File: config.mk
export PLATFORM = ihp-sg13g2
export DESIGN_NAME = capture_ctrl_flat
export DESIGN_NICKNAME = d
export VERILOG_FILES = /design/src/rtl/capture_pkg.sv /design/src/rtl/capture_ctrl_if.sv /design/src/rtl/trig_detect.sv /design/src/rtl/capture_ctrl.sv /design/src/flat_wrapper.sv
export SDC_FILE = /design/constraint.sdc
export NUM_CORES = 1
export LEC_CHECK = 0
export BUFFER_PORTS_ARGS = -buffer_cell sg13g2_buf_2
export CAP_MARGIN = 10
export CORE_MARGIN = 20
export CORE_UTILIZATION = 50
export CTS_CLUSTER_DIAMETER = 40
export DETAILED_ROUTE_END_ITERATION = 8
export HOLD_SLACK_MARGIN = 0.03
export PLACE_DENSITY_LB_ADDON = 0.08
export SLEW_MARGIN = 20
export SYNTH_ARGS = -nofsm -noshare
export SYNTH_HDL_FRONTEND = slang
export SYNTH_HIERARCHICAL = 1
export SYNTH_SLANG_ARGS = --single-unit
File: constraint.sdc
create_clock -name clk_i -period 1.95 [get_ports clk_i]
set_input_delay 0.39 -clock clk_i [delete_from_list [all_inputs] [get_ports clk_i]]
set_output_delay 0.39 -clock clk_i [all_outputs]
set_load 0.05 [all_outputs]
File: src/rtl/capture_pkg.sv
// rtl/capture_pkg.sv - shared state encoding and edge-select constants for the capture sequencer
package capture_pkg;

    typedef enum logic [2:0] {
        IDLE  = 3'd0,
        PRE   = 3'd1,
        ARMED = 3'd2,
        POST  = 3'd3,
        DONE  = 3'd4
    } state_t;

    localparam logic EDGE_FALL = 1'b0;
    localparam logic EDGE_RISE = 1'b1;

endpackage

File: src/rtl/capture_ctrl_if.sv
// rtl/capture_ctrl_if.sv - FIFO-side port bundle between the capture sequencer and the sample FIFO
interface capture_ctrl_if #(
    parameter int DATA_SIZE = 12
) ();

    logic                 fifo_w_inc_o;
    logic [DATA_SIZE-1:0] fifo_w_data_o;
    logic                 fifo_r_inc_o;
    logic                 fifo_empty_i;

    modport master (
        output fifo_w_inc_o,
        output fifo_w_data_o,
        output fifo_r_inc_o,
        input  fifo_empty_i
    );

    modport slave (
        input  fifo_w_inc_o,
        input  fifo_w_data_o,
        input  fifo_r_inc_o,
        output fifo_empty_i
    );

endinterface

File: src/rtl/trig_detect.sv
// rtl/trig_detect.sv - level/edge trigger detector holding the previous accepted sample
module trig_detect
    import capture_pkg::*;
#(
    parameter int DATA_SIZE = 12
) (
    input  logic                 clk_i,
    input  logic                 rst_i,
    input  logic                 clear_i,
    input  logic                 update_i,
    input  logic [DATA_SIZE-1:0] sample_i,
    input  logic [DATA_SIZE-1:0] level_i,
    input  logic                 rising_i,
    output logic                 trig_o
);

    logic [DATA_SIZE-1:0] prev_q, prev_d;
    logic                 prev_valid_q, prev_valid_d;
    logic                 hit_rise, hit_fall;

    // Next-state for the previous-sample history; idle forgets it so a fresh capture never edges against stale data
    always_comb begin
        prev_d       = prev_q;
        prev_valid_d = prev_valid_q;
        if (clear_i) begin
            prev_valid_d = 1'b0;
        end else if (update_i) begin
            prev_d       = sample_i;
            prev_valid_d = 1'b1;
        end
    end

    // Strict inequality on the previous side keeps a sample held at the level from re-firing
    always_comb begin
        hit_rise = (prev_q < level_i) && (sample_i >= level_i);
        hit_fall = (prev_q > level_i) && (sample_i <= level_i);
        trig_o   = update_i && prev_valid_q && ((rising_i == EDGE_RISE) ? hit_rise : hit_fall);
    end

    // History registers
    always_ff @(posedge clk_i) begin
        if (rst_i) begin
            prev_q       <= '0;
            prev_valid_q <= 1'b0;
        end else begin
            prev_q       <= prev_d;
            prev_valid_q <= prev_valid_d;
        end
    end

endmodule

File: src/rtl/capture_ctrl.sv
// rtl/capture_ctrl.sv - oscilloscope capture sequencer (optional auto-trigger: CAPTURE_AUTO_TRIG_EN)
module capture_ctrl
    import capture_pkg::*;
#(
    parameter int DATA_SIZE    = 12,
    parameter int ADDR_SIZE    = 8,
    parameter int TIMEOUT_SIZE = 16
) (
    input  logic                    clk_i,
    input  logic                    rst_i,
    input  logic                    arm_i,
    input  logic                    abort_i,
    input  logic [DATA_SIZE-1:0]    sample_i,
    input  logic                    sample_valid_i,
    input  logic [DATA_SIZE-1:0]    trig_level_i,
    input  logic                    trig_rising_i,
    input  logic [ADDR_SIZE-1:0]    pre_len_i,
    input  logic [ADDR_SIZE-1:0]    post_len_i,
    input  logic                    rd_req_i,
`ifdef CAPTURE_AUTO_TRIG_EN
    input  logic [TIMEOUT_SIZE-1:0] auto_timeout_i,
`endif
    capture_ctrl_if.master          fifo,
    output logic                    busy_o,
    output logic                    done_o,
    output logic                    triggered_o,
    output logic                    trig_forced_o
);

    localparam int CW = ADDR_SIZE + 1;
    localparam logic [ADDR_SIZE-1:0] MAX_LEN = '1;

    state_t               state_q, state_d;
    logic [CW-1:0]        cnt_q, cnt_d;
    logic [ADDR_SIZE-1:0] pre_q, pre_d;
    logic [ADDR_SIZE-1:0] post_q, post_d;
    logic [ADDR_SIZE-1:0] post_cnt_q, post_cnt_d;
    logic                 w_inc_q, w_inc_d;
    logic [DATA_SIZE-1:0] w_data_q, w_data_d;
    logic                 drop_q, drop_d;
    logic                 triggered_q, triggered_d;

    logic                 in_capture, in_idle, take, trig_hit, force_trig, rd_fire;
    logic [CW-1:0]        cnt_inc, len_sum;
    logic [ADDR_SIZE-1:0] post_next, post_clamped;

    assign in_idle    = (state_q == IDLE);
    assign in_capture = (state_q == PRE) || (state_q == ARMED) || (state_q == POST);
    assign take       = sample_valid_i && in_capture && !abort_i;
    assign cnt_inc    = cnt_q + CW'(1);
    assign post_next  = post_cnt_q + ADDR_SIZE'(1);
    assign rd_fire    = (state_q == DONE) && rd_req_i && !fifo.fifo_empty_i && (cnt_q != '0);

    // Total window must leave one slot free, so post shrinks to fit behind pre
    assign len_sum      = {1'b0, pre_len_i} + {1'b0, post_len_i};
    assign post_clamped = (len_sum > {1'b0, MAX_LEN}) ? (MAX_LEN - pre_len_i) : post_len_i;

    trig_detect #(
        .DATA_SIZE(DATA_SIZE)
    ) u_trig_detect (
        .clk_i    (clk_i),
        .rst_i    (rst_i),
        .clear_i  (in_idle),
        .update_i (take),
        .sample_i (sample_i),
        .level_i  (trig_level_i),
        .rising_i (trig_rising_i),
        .trig_o   (trig_hit)
    );

`ifdef CAPTURE_AUTO_TRIG_EN
    logic [TIMEOUT_SIZE-1:0] to_cnt_q, to_cnt_d;
    logic                    forced_q, forced_d;

    assign force_trig = take && (state_q == ARMED) && (auto_timeout_i != '0) &&
                        (to_cnt_q >= auto_timeout_i);
`else
    assign force_trig = 1'b0;
`endif

    // Sequencer: window fill, sliding window, post count, host drain
    always_comb begin
        state_d     = state_q;
        cnt_d       = cnt_q;
        pre_d       = pre_q;
        post_d      = post_q;
        post_cnt_d  = post_cnt_q;
        w_inc_d     = 1'b0;
        w_data_d    = w_data_q;
        drop_d      = 1'b0;
        triggered_d = triggered_q;
`ifdef CAPTURE_AUTO_TRIG_EN
        to_cnt_d    = to_cnt_q;
        forced_d    = forced_q;
`endif
        case (state_q)
            IDLE: begin
                if (arm_i && !abort_i) begin
                    pre_d       = pre_len_i;
                    post_d      = post_clamped;
                    post_cnt_d  = '0;
                    triggered_d = 1'b0;
`ifdef CAPTURE_AUTO_TRIG_EN
                    to_cnt_d    = '0;
                    forced_d    = 1'b0;
`endif
                    state_d     = (pre_len_i == '0) ? ARMED : PRE;
                end
            end
            PRE: begin
                if (take) begin
                    w_inc_d  = 1'b1;
                    w_data_d = sample_i;
                    cnt_d    = cnt_inc;
                    if (cnt_inc == {1'b0, pre_q}) begin
                        state_d = ARMED;
                    end
                end
            end
            ARMED: begin
                if (take) begin
                    if (trig_hit || force_trig) begin
                        w_inc_d     = 1'b1;
                        w_data_d    = sample_i;
                        cnt_d       = cnt_inc;
                        triggered_d = 1'b1;
`ifdef CAPTURE_AUTO_TRIG_EN
                        if (!trig_hit) begin
                            forced_d = 1'b1;
                        end
`endif
                        post_cnt_d  = ADDR_SIZE'(1);
                        state_d     = (post_q <= ADDR_SIZE'(1)) ? DONE : POST;
                    end else begin
`ifdef CAPTURE_AUTO_TRIG_EN
                        if (to_cnt_q != '1) begin
                            to_cnt_d = to_cnt_q + TIMEOUT_SIZE'(1);
                        end
`endif
                        // An empty pre-window keeps nothing, so untriggered samples are not stored
                        if (pre_q != '0) begin
                            w_inc_d  = 1'b1;
                            w_data_d = sample_i;
                            if (cnt_q == {1'b0, pre_q}) begin
                                drop_d = 1'b1;
                            end else begin
                                cnt_d = cnt_inc;
                            end
                        end
                    end
                end
            end
            POST: begin
                if (take) begin
                    w_inc_d    = 1'b1;
                    w_data_d   = sample_i;
                    cnt_d      = cnt_inc;
                    post_cnt_d = post_next;
                    if (post_next == post_q) begin
                        state_d = DONE;
                    end
                end
            end
            DONE: begin
                if (rd_fire) begin
                    cnt_d = cnt_q - CW'(1);
                end
                if (cnt_q == '0) begin
                    state_d = IDLE;
                end
            end
            default: begin
                state_d = IDLE;
            end
        endcase
        // Abort wins over everything; the controller forgets its occupancy and the host drains the FIFO
        if (abort_i) begin
            state_d = IDLE;
            cnt_d   = '0;
        end
    end

    // State and datapath registers
    always_ff @(posedge clk_i) begin
        if (rst_i) begin
            state_q     <= IDLE;
            cnt_q       <= '0;
            pre_q       <= '0;
            post_q      <= '0;
            post_cnt_q  <= '0;
            w_inc_q     <= 1'b0;
            w_data_q    <= '0;
            drop_q      <= 1'b0;
            triggered_q <= 1'b0;
`ifdef CAPTURE_AUTO_TRIG_EN
            to_cnt_q    <= '0;
            forced_q    <= 1'b0;
`endif
        end else begin
            state_q     <= state_d;
            cnt_q       <= cnt_d;
            pre_q       <= pre_d;
            post_q      <= post_d;
            post_cnt_q  <= post_cnt_d;
            w_inc_q     <= w_inc_d;
            w_data_q    <= w_data_d;
            drop_q      <= drop_d;
            triggered_q <= triggered_d;
`ifdef CAPTURE_AUTO_TRIG_EN
            to_cnt_q    <= to_cnt_d;
            forced_q    <= forced_d;
`endif
        end
    end

    assign fifo.fifo_w_inc_o  = w_inc_q;
    assign fifo.fifo_w_data_o = w_data_q;
    assign fifo.fifo_r_inc_o  = drop_q | rd_fire;
    assign busy_o             = !in_idle;
    assign done_o             = (state_q == DONE);
    assign triggered_o        = triggered_q;
`ifdef CAPTURE_AUTO_TRIG_EN
    assign trig_forced_o      = forced_q;
`else
    assign trig_forced_o      = 1'b0;
`endif

endmodule

File: src/flat_wrapper.sv
// flat-port wrapper written by rule: the top's interface ports become plain ports
module capture_ctrl_flat import capture_pkg::*;
#(
    parameter int DATA_SIZE    = 12,
    parameter int ADDR_SIZE    = 8,
    parameter int TIMEOUT_SIZE = 16
)
  (clk_i, rst_i, arm_i, abort_i, sample_i, sample_valid_i, trig_level_i, trig_rising_i, pre_len_i, post_len_i, rd_req_i, busy_o, done_o, triggered_o, trig_forced_o, fifo_fifo_w_inc_o, fifo_fifo_w_data_o, fifo_fifo_r_inc_o, fifo_fifo_empty_i);
  capture_ctrl_if #(.DATA_SIZE(DATA_SIZE)) fifo_i ();
  input  logic clk_i;
  input  logic rst_i;
  input  logic arm_i;
  input  logic abort_i;
  input  logic [DATA_SIZE-1:0] sample_i;
  input  logic sample_valid_i;
  input  logic [DATA_SIZE-1:0] trig_level_i;
  input  logic trig_rising_i;
  input  logic [ADDR_SIZE-1:0] pre_len_i;
  input  logic [ADDR_SIZE-1:0] post_len_i;
  input  logic rd_req_i;
  output logic busy_o;
  output logic done_o;
  output logic triggered_o;
  output logic trig_forced_o;
  output wire logic [$bits(fifo_i.fifo_w_inc_o)-1:0] fifo_fifo_w_inc_o;
  output wire logic [$bits(fifo_i.fifo_w_data_o)-1:0] fifo_fifo_w_data_o;
  output wire logic [$bits(fifo_i.fifo_r_inc_o)-1:0] fifo_fifo_r_inc_o;
  input wire logic [$bits(fifo_i.fifo_empty_i)-1:0] fifo_fifo_empty_i;
  assign fifo_fifo_w_inc_o = fifo_i.fifo_w_inc_o;
  assign fifo_fifo_w_data_o = fifo_i.fifo_w_data_o;
  assign fifo_fifo_r_inc_o = fifo_i.fifo_r_inc_o;
  assign fifo_i.fifo_empty_i = fifo_fifo_empty_i;
  capture_ctrl #(.DATA_SIZE(DATA_SIZE), .ADDR_SIZE(ADDR_SIZE), .TIMEOUT_SIZE(TIMEOUT_SIZE)) u_core (.clk_i(clk_i), .rst_i(rst_i), .arm_i(arm_i), .abort_i(abort_i), .sample_i(sample_i), .sample_valid_i(sample_valid_i), .trig_level_i(trig_level_i), .trig_rising_i(trig_rising_i), .pre_len_i(pre_len_i), .post_len_i(post_len_i), .rd_req_i(rd_req_i), .fifo(fifo_i), .busy_o(busy_o), .done_o(done_o), .triggered_o(triggered_o), .trig_forced_o(trig_forced_o));
endmodule
; ---- Yosys cells after proc, flatten, opt, wreduce, memory -nomap -nowiden
; Cells that the tools add are included.
[word_totals]
reg_bits = 64
latch_bits = 0
mem_bits_rw = 0
memories = 0
input_bits = 48
romBits = 0
[op_classes]
eq_ne = 19
shifts = 0
addsub = 5
bitwise_logic = 5
div = 0
n_lt_le_gt_ge = 6
n_reduce_logical = 35
multipliers = 0
mux = 40
[ops]
columns = operator, count
row1 = 9-bit two-way mux, 6
row2 = 12-bit two-way mux, 4
row3 = 8-bit two-way mux, 5
row4 = 3-bit two-way mux, 9
row5 = 9-bit one-hot mux with 3 select lines, 1
row6 = 12-bit one-hot mux with 2 select lines, 1
row7 = 8-bit one-hot mux with 3 select lines, 1
row8 = 9-bit by 8-bit == test with 1-bit output, 2
row9 = 3-bit one-hot mux with 5 select lines, 1
row10 = 12-bit >= comparator, 1
row11 = 12-bit > comparator, 1
row12 = 12-bit less-or-equal comparator, 1
row13 = 12-bit < comparator, 1
row14 = 2-bit inequality test (second input constant), 6
row15 = 1-bit logical AND, 10
row16 = 8-bit by 8-bit adder with 9-bit output, 1
row17 = 9-bit by 1-bit adder with 9-bit output (second input constant), 1
row18 = 9-bit by 8-bit > comparator with 1-bit output (second input constant), 1
row19 = 9-bit zero test, 1
row20 = 1-bit two-way mux, 9
row21 = 9-bit nonzero test, 1
row22 = 9-bit by 1-bit subtractor with 9-bit output (second input constant), 1
row23 = 8-bit by 1-bit adder with 8-bit output (second input constant), 1
row24 = 8-bit == test, 1
row25 = 25 further kinds, 43

; ---- Depth between registers and ports, before layout
; Gate-level depths: netlist of run 1.
[logic_depth]
word_depth = 10
ltp_mapped = 14
depth_no_buf = 14

; ---- Hierarchy
; The synthesis of run 1 kept the hierarchy.
[modules_own_cells]
columns = mod, cells_each, instances, area_per_inst_um2
row1 = capture_ctrl, 444, 1, 6442.7
row2 = trig_detect, 152, 1, 1946.8

; ---- Least setup slack after synthesis of run 1
; Ideal clock, no wire load.
[synth_timing]
path_type = in2reg
from = input port abort_i
to = register u_core.post_cnt_q[6]
path_slack_ps = 4
arrival_ps = 1820
cell_stages = 12
required_ps = 1824
setup_ps = 126
path_cell_list = buf_1 > nand2b_1 > nor3_1 > and2_1 > nand3b_1 > o21ai_1 > nand3_1 > a21oi_1 > and2_1 > nor2_2 > o21ai_1 > a21oi_1
[synth_between]
elab_chain_len = 6
word_cells_on_any_way = 10
classes_between = eq/ne (4) / reduce/logical (6)
[synth_lines]
columns = element, line_no
row1 = "start, declared", flat_wrapper.sv:13  ; input logic abort_i;
row2 = 1-bit zero test, capture_ctrl.sv:49  ; assign take = sample_valid_i && in_capture && !abort_i;
row3 = 1-bit logical AND, capture_ctrl.sv:49
row4 = via u_core.take, capture_ctrl.sv:43  ; logic in_capture, in_idle, take, trig_hit, force_trig, rd_fire;
row5 = 1-bit logical AND (2 in a row), trig_detect.sv:37  ; trig_o = update_i && prev_valid_q && ((rising_i == EDGE_RISE) ? hit_rise : hit_fall);
row6 = via u_core.trig_hit, capture_ctrl.sv:43
row7 = 2-bit by 1-bit inequality test with 1-bit output (no line), --
row8 = 5-bit AND reduction (no line), --
row9 = "end signal, assigned", capture_ctrl.sv:204  ; post_cnt_q <= post_cnt_d;
row10 = "end, declared", capture_ctrl.sv:37  ; logic [ADDR_SIZE-1:0] post_cnt_q, post_cnt_d;
; The timed path passes the listed nets, and every way through them passes these cells.
; A chain may end at the register's enable or synchronous reset.

; ---- Final worst setup path of run 1
[layout_timing]
from = register u_core.u_trig_detect.prev_q[11]
to = register u_core.post_cnt_q[6]
[layout_between]
elab_chain_len = 6
word_cells_on_any_way = 8
classes_between = order compare (2) / eq/ne (1) / mux (1) / reduce/logical (4)
[layout_lines]
columns = element, line_no
row1 = "start, declared", trig_detect.sv:17  ; logic [DATA_SIZE-1:0] prev_q, prev_d;
row2 = "start signal, assigned", trig_detect.sv:46  ; prev_q <= prev_d;
row3 = 12-bit > comparator or 12-bit < comparator (tied branches), "trig_detect.sv:36, trig_detect.sv:35"
row4 = 1-bit logical AND (on tied branches), "trig_detect.sv:36, trig_detect.sv:35"
row5 = 1-bit two-way mux *, trig_detect.sv:37
row6 = 1-bit logical AND *, trig_detect.sv:37
row7 = via u_core.trig_hit, capture_ctrl.sv:43
row8 = 2-bit by 1-bit inequality test with 1-bit output (no line) *, --
row9 = 5-bit AND reduction (no line) *, --
; The timed path passes the listed nets; every way through them passes the cells marked *.

==> run summary, run 1 <==
=====================================================================================
Via count                                                                        4533
Depth of the most critical reg-to-reg path                                         13
RD Place Congestion                                                             0.548
Critical Setup Path Class                                                flop to flop
I/O pin count                                                                      66
Arrival time at the worst endpoint                                            2.19 ns
Placeable Area                                                            0.0161 mm^2
Worst IR Drop VDD                                                           0.00873 V
Violated checks                                                          fanout limit, setup timing
Most common library cell in the layout ignoring fill and taps            sg13g2_buf_1
Nature of the critical path startpoint                                           flop
Deepest level of the CTS H-tree                                                     4
Tap cells                                                                           0
Clock net sink count                                                               64
Worst hold endpoint                                                      u_core/post_q[7]
Worst EP required                                                             2.16 ns
Achievable frequency                                                        0.504 GHz
Placed wire-length estimate                                                   14.2 mm
Final Cycle Share                                                                1.02
Number of cells on the worst hold path                                              2
Detailed-route wire length                                                    17.4 mm
Via-per-instance ratio                                                           5.75
Count of maximum capacitance violations                                             0
Sequential fraction of the synthesis area                                       0.374
TritonCTS clock tree                                                            built
Wl on Metal2                                                                  9.22 mm
Clock-pin slew of the registers on the worst-case setup and hold paths        0.03 ns
Number of max-slew violations in the final report                                   0
Commonest cells after routing, fill and taps aside                       77 x sg13g2_buf_1, 66 x sg13g2_buf_2, 64 x sg13g2_dfrbpq_1, 64 x sg13g2_tiehi, 59 x sg13g2_a21oi_1
Area of the die                                                           0.0287 mm^2
Count of input and output buffers                                                  64
Placed standard-cell area                                                0.00961 mm^2
Number of fill cells                                                              905
Min-delay src                                                                   rst_i
Die X                                                                          170 um
Area of the mapped netlist                                               0.00839 mm^2
Number of cell rows                                                                33
Number of warnings printed during yosys synthesis                                   5
Routed wl Metal4                                                               569 um
Overall overflow remaining after global route                                       0
Final core utilization                                                          0.642
Startpoint of the most critical register-to-register path                u_core/u_trig_detect/prev_q[11]
Number of unique standard cell types used by synthesis                             40
Kind of end point of the critical path                                           flop
Post-route ant nets                                                                 0
Ratio of cells with drive above 1 in the final layout                           0.172
Antenna Diode Count                                                                 0
Global-route usage over all layers                                             0.0841
LEAKAGE                                                                      0.402 uW
Mean instance size in the synthesized netlist                               14.1 um^2
Power density of the placed cells                                         306 mW/mm^2
Final hold slack                                                             0.246 ns
Fin. Hold Viols                                                                     0
Unrepaired setup endpoints after global routing                                   yes
Routed Metal3 length                                                          7.56 mm
Biggest fanout along the worst timing path                                          8
Setup Viol. Count Final                                                             6
Total negative setup slack                                                  -0.141 ns
Clock latency of the later-clocked register in the worst-skew pair            0.33 ns
Clock skew after layout                                                    0.00932 ns
First-iteration detailed-routing DRC count                                        241
Number of max-fanout violations in the final report                                 1
Max-slew headroom                                                               0.875
Power, Total                                                                  3160 uW
Initial core utilization                                                        0.521
Number of global-route vias before repair                                        4611
Worst min-delay path class                                               input port to flop
Register-to-register setup slack                                             -0.04 ns
Worst-case clock buffer depth                                                       2
Final non-filler cell area                                                0.0103 mm^2
Run status                                                               complete, but fails checks
Synthesized flop and latch total                                                   64
Final min period                                                              1.99 ns
Final Net Count                                                                   839
Cells after synthesis                                                             596
Wire length of the first global-routing pass                                  28.1 mm
DRC violation count after routing                                                   0
Area growth from synthesis to final layout                                      23.2%
Post-DR wirelength/cell                                                       22.0 um
Post-route setup slack                                                     -0.0356 ns
Number of antenna violations at the first check in global routing                   0
Count of TritonRoute iterations in the first routing pass                           4
TritonCTS Buffers                                                                  17
Worst Max-Slew Pin Slew                                                      0.315 ns
Die height                                                                     170 um
Largest net degree at the start of global routing                                  17
Worst R2R End                                                            u_core/post_cnt_q[6]
CTS Root Cell                                                            sg13g2_buf_4
=====================================================================================
[layout make-up]
| class | count | area [um^2] | area share |
|---|---|---|---|
| multi-input cells | 467 | 4830 | 0.467 |
| flip-flops and latches | 64 | 3140 | 0.303 |
| repair buffers | 149 | 1360 | 0.132 |
| tie cells | 65 | 472 | 0.0456 |
| clock buffers | 17 | 392 | 0.0379 |
| inverters | 27 | 147 | 0.0142 |
[what timing repair did]
action | CTS | global route
pin swaps | 2 | 41
setup endpoints to repair | 2 | 34
cloned | 0 | 0
hold buffers | 0 | 0
gates resized for setup | 0 | 42
setup buffers | 0 | 6
[flip-flops by register name (all words and copies together), names as in the netlist]
name	count
u_core/cnt_q	9
u_core/drop_q	1
u_core/fifo.fifo_w_data_o	12
u_core/fifo.fifo_w_inc_o	1
u_core/post_cnt_q	8
u_core/post_q	8
u_core/pre_q	8
u_core/state_q	3
u_core/triggered_o	1
u_core/u_trig_detect/prev_q	12
u_core/u_trig_detect/prev_valid_q	1
[routing by layer]
metal,GRT usage,part of all wire
Metal3,0.130,0.44
Metal4,0.00225,0.033
Metal2,0.215,0.53
Metal5,0,0.0012
[through the flow]
step                      instances  setup WS, ns
after floorplan                 658       0.00396
after global placement          767        -0.213
after detailed placement        767        -0.278
after CTS                       784      -0.00327
after global routing            789        -0.194
final                           789       -0.0356
[how the worst max path moves through the flow]
stage	from	endpoint	slack [ns]	depth (start not counted)
after global placement	trig_level_i[11]	u_core/post_cnt_q[6]	-0.21	14
after detailed placement	trig_level_i[11]	u_core/fifo.fifo_w_data_o[7]	-0.28	14
after floorplan	abort_i	u_core/post_cnt_q[6]	0.004	12
after global routing	u_core/u_trig_detect/prev_q[11]	u_core/post_cnt_q[6]	-0.19	13
final	u_core/u_trig_detect/prev_q[11]	u_core/post_cnt_q[6]	-0.04	13
after CTS	u_core/u_trig_detect/prev_q[10]	u_core/fifo.fifo_w_data_o[7]	-0.003	13
[cell usage after synthesis (all sizes together)]
cell type / n / area (um^2)
mux2: 9 / 163
dlygate4sd2: 1 / 14.5
nand2b: 33 / 305
nand4: 11 / 120
and2: 17 / 154
or3: 6 / 78.0
a21oi: 70 / 651
nor3: 30 / 301
dfrbpq: 64 / 3140
a221oi: 10 / 145
inv: 27 / 147
tielo: 1 / 7.26
nor2: 47 / 352
o21ai: 34 / 308
xor2: 16 / 232
and3: 2 / 25.4
a21o: 4 / 50.8
and4: 3 / 43.5
mux4: 1 / 38.1
nand3b: 10 / 127
tiehi: 2 / 14.5
nand2: 68 / 494
a22oi: 9 / 97.6
buf: 34 / 403
xnor2: 23 / 334
or2: 5 / 45.4
or4: 1 / 14.5
nand3: 13 / 118
nor2b: 31 / 285
nor4: 14 / 185
[cells by family after synthesis]
logic type | share of synthesized area
AOI/OAI and AO/OA | 0.149
xor gates and xnor gates | 0.0675
buffers and inverters | 0.0673
DFF | 0.374
muxes | 0.0240
other | 0.00260
and+or+nand+nor | 0.316
[worst max-delay path: stages (launching register included)]
cell             delay, ns
sg13g2_dfrbpq_1       0.18
sg13g2_xor2_1         0.11
sg13g2_nor4_2         0.18
sg13g2_nand4_1        0.18
sg13g2_a21oi_1        0.13
sg13g2_nor4_2         0.06
sg13g2_nand3b_1       0.11
sg13g2_o21ai_1        0.26
sg13g2_nand3_1        0.16
sg13g2_a21oi_2        0.08
sg13g2_and2_2         0.12
sg13g2_nor2_2         0.08
sg13g2_o21ai_1        0.13
sg13g2_a21oi_1        0.07
[power by group]
| part | internal (uW) | total [uW] | switching (uW) |
|---|---|---|---|
| sequential | 1810 | 1830 | 19.1 |
| clock | 617 | 975 | 358 |
| combinational | 156 | 355 | 200 |
| total | 2580 | 3160 | 577 |
Note: power is estimated with default switching activity, not from simulation.
==> inputs of run 2 (changes only) <==
SYNTH_HIERARCHICAL = unset   (was 1)
==> run 2 against run 1 <==
The flow finishes with violations (fanout limit). Synthesized area grew 3.6%. Worst setup slack gained 0.20 ns. Maximum frequency grew 11%. Clock power is essentially flat. Routed wire length grew 1.5%. Sequential share of layout area grew 0.95 points. Count of clock-buffer cells in the layout is the same. Synthesized cell count grew 6.0%.
==> run summary, run 2 <==
=====================================================================================
Critical path startpoint                                                 u_core.cnt_q[2]
Worst EP required                                                             2.15 ns   about the same
TritonCTS clock tree                                                            built
Post-synth top flop                                                      sg13g2_dfrbpq_1
Kind of end point of the critical path                                           flop
Post-route ant nets                                                                 0   unchanged
Sequential fraction of the synthesis area                                       0.361   -0.0130
Number of warnings printed during yosys synthesis                                   1   -4
Min-delay src                                                             sample_i[4]
Placed cells                                                                      753   -1.8%
Leading post-synthesis cells by instance count                           68 x sg13g2_nand2_1, 65 x sg13g2_a21oi_1, 64 x sg13g2_dfrbpq_1
Max-slew headroom                                                               0.776   -0.0988
Fin. Hold Viols                                                                     0   unchanged
Mean instance size in the synthesized netlist                               13.8 um^2   -2.3%
Startpoint of the most critical register-to-register path                u_core.cnt_q[2]
Final hold slack                                                             0.241 ns   -0.00538 ns
Hold bufs inserted after CTS                                                        0   unchanged
Number of max-fanout violations in the final report                                 1   unchanged
Worst R2R End                                                            u_core.state_q[0]
Tap cells                                                                           0   unchanged
Power density of the placed cells                                         317 mW/mm^2   +3.6%
Clock latency of the later-clocked register in the worst-skew pair            0.33 ns   about the same
End of the critical path                                                 u_core.state_q[0]
Clock net sink count                                                               64   unchanged
Post-DR wirelength/cell                                                       22.8 um   +3.4%
Count of maximum capacitance violations                                             0   unchanged
Unrepaired setup endpoints after global routing                                    no
Worst Max-Slew Pin Slew                                                      0.562 ns   +0.248 ns
Top cells by area, synth                                                 sg13g2_dfrbpq_1 36%, sg13g2_a21oi_1 6.8%, sg13g2_o21ai_1 6.0%
Depth of the most critical reg-to-reg path                                          8   -5
DRC violation count after routing                                                   0   unchanged
Clock-pin slew of the registers on the worst-case setup and hold paths        0.03 ns   about the same
Number of antenna violations at the first check in global routing                   0   unchanged
CTS Root Cell                                                            sg13g2_buf_4
Run status                                                               complete, but fails checks
Largest net degree at the start of global routing                                  17   unchanged
Worst slack, placed                                                        -0.0529 ns   +0.225 ns
Via-per-instance ratio                                                           5.89   +2.5%
Number of standard cells in the layout, taps in and fillers out                   774   -1.9%
Ratio of cells with drive above 1 in the final layout                           0.123   -0.0496
Final min period                                                              1.79 ns   -0.198 ns
First-iteration detailed-routing DRC count                                        276   +15%
Cells after synthesis                                                             632   +6.0%
LEAKAGE                                                                      0.461 uW   +14%
Biggest fanout along the worst timing path                                          8   unchanged
Worst-case clock buffer depth                                                       2   unchanged
Final Net Count                                                                   824   -1.8%
I/O pin count                                                                      66   unchanged
Deepest level of the CTS H-tree                                                     4   unchanged
Count of input and output buffers                                                  64   unchanged
Number of cell rows                                                                34   +3.0%
Violated checks                                                          fanout limit
Number of unique standard cell types used by synthesis                             36   -10%
Detailed-route wire length                                                    17.6 mm   +1.5%
Setup Viol. Count Final                                                             0   -6
Final Cycle Share                                                               0.916   -0.102
Achievable frequency                                                        0.560 GHz   +11%
Area growth from synthesis to final layout                                      15.3%
Nature of the critical path startpoint                                           flop
Worst IR Drop VDD                                                           0.00484 V   -45%
Arrival time at the worst endpoint                                            1.99 ns   -0.20 ns
Clock skew after layout                                                    0.00609 ns   -0.00323 ns
Antenna Diode Count                                                                 0   unchanged
Number of global-route vias before repair                                        4588   -0.50%
Count of TritonRoute iterations in the first routing pass                           4   unchanged
Area of the mapped netlist                                               0.00869 mm^2   +3.6%
RD Place Congestion                                                             0.542   -1.0%
Critical Setup Path Class                                                flop to flop
Synthesized flop and latch total                                                   64   unchanged
Power, Total                                                                  3170 uW   +0.42%
Top-area cell type share of the netlist area                                    0.361   -0.0130
Placeable Area                                                            0.0169 mm^2   +4.9%
Register-to-register setup slack                                              0.16 ns   +0.20 ns
Via count                                                                        4557   +0.53%
Post-route setup slack                                                       0.163 ns   +0.198 ns
Number of max-slew violations in the final report                                   0   unchanged
Worst min-delay path class                                               input port to flop
Wire length of the first global-routing pass                                  28.3 mm   +0.87%
Placed wire-length estimate                                                   14.1 mm   -0.73%
Overall overflow remaining after global route                                       0   unchanged
Die X                                                                          172 um   +1.4%
Die height                                                                     172 um   +1.4%
Commonest cells after routing, fill and taps aside                       68 x sg13g2_nand2_1, 68 x sg13g2_buf_2, 65 x sg13g2_a21oi_1
Most area-hungry cell type in the Yosys netlist                          sg13g2_dfrbpq_1
Initial core utilization                                                        0.514   -0.00673
Area of the die                                                           0.0295 mm^2   +2.7%
Global-route usage over all layers                                             0.0833   -0.000850
TritonCTS Buffers                                                                  17   unchanged
Leading cell type by number of instances after synthesis                 sg13g2_nand2_1
=====================================================================================
[run 2: area by class of cell]
| class | instances | area, um^2 |
|---|---|---|
| Clock buffer | 17 | 392 |
| Fill cell | 1004 | 6880 |
| Inverter | 30 | 165 |
| Multi-Input combinational cell | 493 | 4950 |
| Sequential cell | 64 | 3140 |
| Tie cell | 65 | 472 |
| Timing Repair Buffer | 105 | 909 |
[run 2: worst max-delay path, cell delays in order, from the launching register on]
cell and delay [ns]:
sg13g2_dfrbpq_1 0.28, sg13g2_nand3_1 0.29, sg13g2_nor4_2 0.25, sg13g2_xnor2_1 0.14
sg13g2_a21o_1 0.13, sg13g2_a22oi_1 0.09, sg13g2_o21ai_1 0.22, sg13g2_nand4_1 0.16
sg13g2_o21ai_1 0.10
[run 2: how the worst min path moves through the flow]
stage / cells after the start / slack (ns) / endpoint
2_1_floorplan: 2 / 0.28 / u_core.u_trig_detect.prev_q[2]
3_3_place_gp: 2 / 0.30 / u_core.u_trig_detect.prev_q[0]
3_5_place_dp: 2 / 0.31 / u_core.u_trig_detect.prev_q[5]
4_1_cts: 3 / 0.22 / u_core.u_trig_detect.prev_q[4]
5_1_grt: 3 / 0.22 / u_core.u_trig_detect.prev_q[4]
6_report: 3 / 0.24 / u_core.u_trig_detect.prev_q[4]
[run 2: routing by layer]
layer	GRT usage	wire (um)	up-vias
Metal1	-	-	2439
Metal2	0.210	9030	2023
Metal3	0.131	8040	95
Metal4	0.00156	552	0
Metal5	0	0	-
[run 2: repair_timing]
action | in CTS | in global routing
endpoints found under the setup margin | 0 | 1
setup buffers | 0 | 4
resized for setup | 0 | 2
[run 2: kinds of logic after synthesis]
kind of cell	count (synthesis)	synth area share
AO/OA/AOI/OAI	158	0.181
XOR/XNOR	35	0.0585
buffers and inverters	73	0.0691
flip-flops	64	0.361
multiplexers	17	0.0355
other	2	0.00167
AND/OR/NAND/NOR	283	0.294
[run 2: per-stage QoR]
stage               area [um^2]  setup TNS (ns)   util
detailed placement         9590         -0.0661  0.568
global route              10000               0  0.593
floorplan                  9150               0      -
CTS                        9980               0  0.591
finish                    10000               0  0.593
global placement           9590               0  0.568
[run 2: power breakdown]
| part | switching, uW | internal [uW] | total [uW] |
|---|---|---|---|
| clock | 386 | 617 | 1000 |
| sequential | 22.1 | 1810 | 1830 |
| combinational | 199 | 138 | 337 |
==> inputs of run 3 (changes only) <==
REMOVE_ABC_BUFFERS = 1   (was unset)
SLEW_MARGIN = 10   (was 20)
==> run 3 against run 2 <==
The run still ends with fanout limit unresolved. Routed wire length shrank 2.4%. Maximum frequency decreased by 1.6%. Worst hold slack worse by 0.0018 ns. Critical path depth fell by 1. Die area unchanged. First-iteration DRC count is 19% lower. Final cell count increased by 0.13%. Combinational power about the same. Non-clock buffer count rose by 1. Utilization is 0.30 points higher.
==> run summary, run 3 (same netlist as run 2, synthesis figures left out) <==
=====================================================================================
Run status                                                               complete, but fails checks
Violated checks                                                          fanout limit
Area of the die                                                           0.0295 mm^2   unchanged
Count of TritonRoute iterations in the first routing pass                           4   unchanged
Most common library cell in the layout ignoring fill and taps            sg13g2_nand2_1
Routed Metal3 length                                                          7.49 mm   -6.9%
Worst min-delay path class                                               input port to flop
Footprint of the flip-flops and latches                                  0.00314 mm^2   about the same
Clock latency of the later-clocked register in the worst-skew pair            0.33 ns   about the same
Number of cell rows                                                                34   unchanged
Die X                                                                          172 um   unchanged
Worst slack, placed                                                         0.0331 ns   +0.0860 ns
Routed wl Metal4                                                               323 um   -41%
P_sw                                                                           601 uW   -0.89%
Deepest level of the CTS H-tree                                                     4   unchanged
Post-route ant nets                                                                 0   unchanged
Placed cells                                                                      757   +0.53%
Critical Setup Path Class                                                flop to output pin
Final min period                                                              1.82 ns   +0.0292 ns
Final Net Count                                                                   825   +0.12%
Power Internal                                                                2570 uW   about the same
TritonCTS Buffers                                                                  17   unchanged
Wl on Metal2                                                                  9.38 mm   +3.9%
Combinational power share                                                       0.106   about the same
Achievable frequency                                                        0.551 GHz   -1.6%
Initial core utilization                                                        0.514   unchanged
Worst-case clock buffer depth                                                       2   unchanged
Antenna Diode Count                                                                 0   unchanged
Via-per-instance ratio                                                           5.89   about the same
I/O pin count                                                                      66   unchanged
RD Place Congestion                                                             0.523   -3.5%
Final hold slack                                                             0.239 ns   -0.00183 ns
Unrepaired setup endpoints after global routing                                    no
Number of standard cells in the layout, taps in and fillers out                   775   +0.13%
Via count                                                                        4563   +0.13%
Post-route setup slack                                                       0.134 ns   -0.0292 ns
TritonCTS clock tree                                                            built
Clock net sink count                                                               64   unchanged
DRC violation count after routing                                                   0   unchanged
Placeable Area                                                            0.0169 mm^2   unchanged
Number of max-fanout violations in the final report                                 1   unchanged
Worst IR Drop VDD                                                           0.00654 V   +35%
Switching fraction of total power                                               0.190   -0.00140
Number of max-slew violations in the final report                                   0   unchanged
Wire length of the first global-routing pass                                  27.0 mm   -4.7%
Count of maximum capacitance violations                                             0   unchanged
Total area of multi-input combinational cells                            0.00495 mm^2   about the same
Die height                                                                     172 um   unchanged
Clock skew after layout                                                    0.00468 ns   -0.00141 ns
Post-DR wirelength/cell                                                       22.2 um   -2.6%
Max-slew headroom                                                               0.802   +0.0263
Count of input and output buffers                                                  64   unchanged
Tap cells                                                                           0   unchanged
Share of total power in sequential cells                                        0.578   about the same
Fraction of power consumed by the clock network                                 0.315   about the same
Commonest cells after routing, fill and taps aside                       68 x sg13g2_nand2_1, 66 x sg13g2_buf_2, 65 x sg13g2_a21oi_1
Clock-pin slew of the registers on the worst-case setup and hold paths        0.03 ns   about the same
Number of global-route vias before repair                                        4566   -0.48%
Kind of end point of the critical path                                     output pin
Detailed-route wire length                                                    17.2 mm   -2.4%
Arrival time at the worst endpoint                                            1.43 ns   -0.56 ns
Power density of the placed cells                                         315 mW/mm^2   -0.66%
First-iteration detailed-routing DRC count                                        223   -19%
Global-route usage over all layers                                             0.0796   -0.00372
Ratio of cells with drive above 1 in the final layout                           0.125   +0.00242
Setup Viol. Count Final                                                             0   unchanged
Area growth from synthesis to final layout                                      15.9%
Final non-filler cell area                                                0.0101 mm^2   +0.51%
LEAKAGE                                                                      0.468 uW   +1.5%
Final Cycle Share                                                               0.931   +0.0149
Largest net degree at the start of global routing                                  17   unchanged
Fin. Hold Viols                                                                     0   unchanged
Overall overflow remaining after global route                                       0   unchanged
Number of antenna violations at the first check in global routing                   0   unchanged
Final core utilization                                                          0.596   +0.00301
Number of fill cells                                                              960   -4.4%
CTS Root Cell                                                            sg13g2_buf_4
Nature of the critical path startpoint                                           flop
Placed standard-cell area                                                0.00966 mm^2   +0.70%
Worst Max-Slew Pin Slew                                                      0.497 ns   -0.0658 ns
Biggest fanout along the worst timing path                                          6   -2
Worst EP required                                                             1.56 ns   -0.59 ns
Placed wire-length estimate                                                   13.7 mm   -2.2%
=====================================================================================
run 3: changes by cell type in the layout (fill, tap and decap cells not counted):
cell,change
sg13g2_dfrbpq_2,+1
sg13g2_a21o_2,-1
sg13g2_dfrbpq_1,-1
sg13g2_buf_2,-2
sg13g2_buf_1,-1
sg13g2_buf_4,+2
sg13g2_a21o_1,+1
sg13g2_buf_8,+2
run 3: layout make-up:
type | count | area share
sequential | 64 | 0.311
timing repair buffer | 106 | 0.0953
clock buffer | 17 | 0.0389
tie | 65 | 0.0468
multi-input combinational | 493 | 0.491
inverter | 30 | 0.0164
run 3: per-stage QoR:
step | power, uW | TNS, ns
2_1_floorplan | 2050 | -0.712
3_3_place_gp | 2170 | 0
3_5_place_dp | 2180 | 0
4_1_cts | 3190 | 0
5_1_grt | 3280 | 0
6_report | 3170 | 0
run 3: layer usage:
| metal | up-vias | track usage | share of wire |
|---|---|---|---|
| Metal3 | 71 | 0.125 | 0.44 |
| Metal5 | - | 0 | 0 |
| Metal2 | 2056 | 0.203 | 0.55 |
| Metal1 | 2436 | - | - |
| Metal4 | 0 | 0 | 0.019 |
run 3: worst paths after layout:
path	from	end	slack, ns	depth (start not counted)
max reg2reg	u_core.cnt_q[2]	u_core.state_q[0]	0.20	8
max	u_core.cnt_q[1]	fifo_fifo_r_inc_o	0.13	7
min reg2reg	u_core.u_trig_detect.prev_q[5]	u_core.u_trig_detect.prev_q[5]	0.31	2
min	rst_i	u_core.pre_q[7]	0.24	2
run 3: timing repair:
| item | CTS | global route |
|---|---|---|
| hold buffers | 0 | 0 |
| hold endpoints to repair | 0 | 0 |
| setup buffers | 1 | 0 |
| pin swaps | 1 | 0 |
| gates resized for setup | 0 | 3 |
| setup endpoints to repair | 1 | 1 |
run 3: power groups by stage:
stage	clock (uW)	sequential, uW	combinational [uW]
floorplan	0	1850	200
global placement	0	1850	324
detailed placement	0	1850	331
CTS	1020	1830	333
global route	1080	1830	373
finish	1000	1830	337
run 3: worst max-delay path, cell delays in order (launching register included):
cell and delay (ns):
sg13g2_dfrbpq_1 0.22, sg13g2_buf_1 0.12, sg13g2_or4_1 0.23, sg13g2_nor3_2 0.11
sg13g2_a21o_1 0.14, sg13g2_nand2b_1 0.08, sg13g2_nand2b_1 0.07, sg13g2_buf_4 0.12
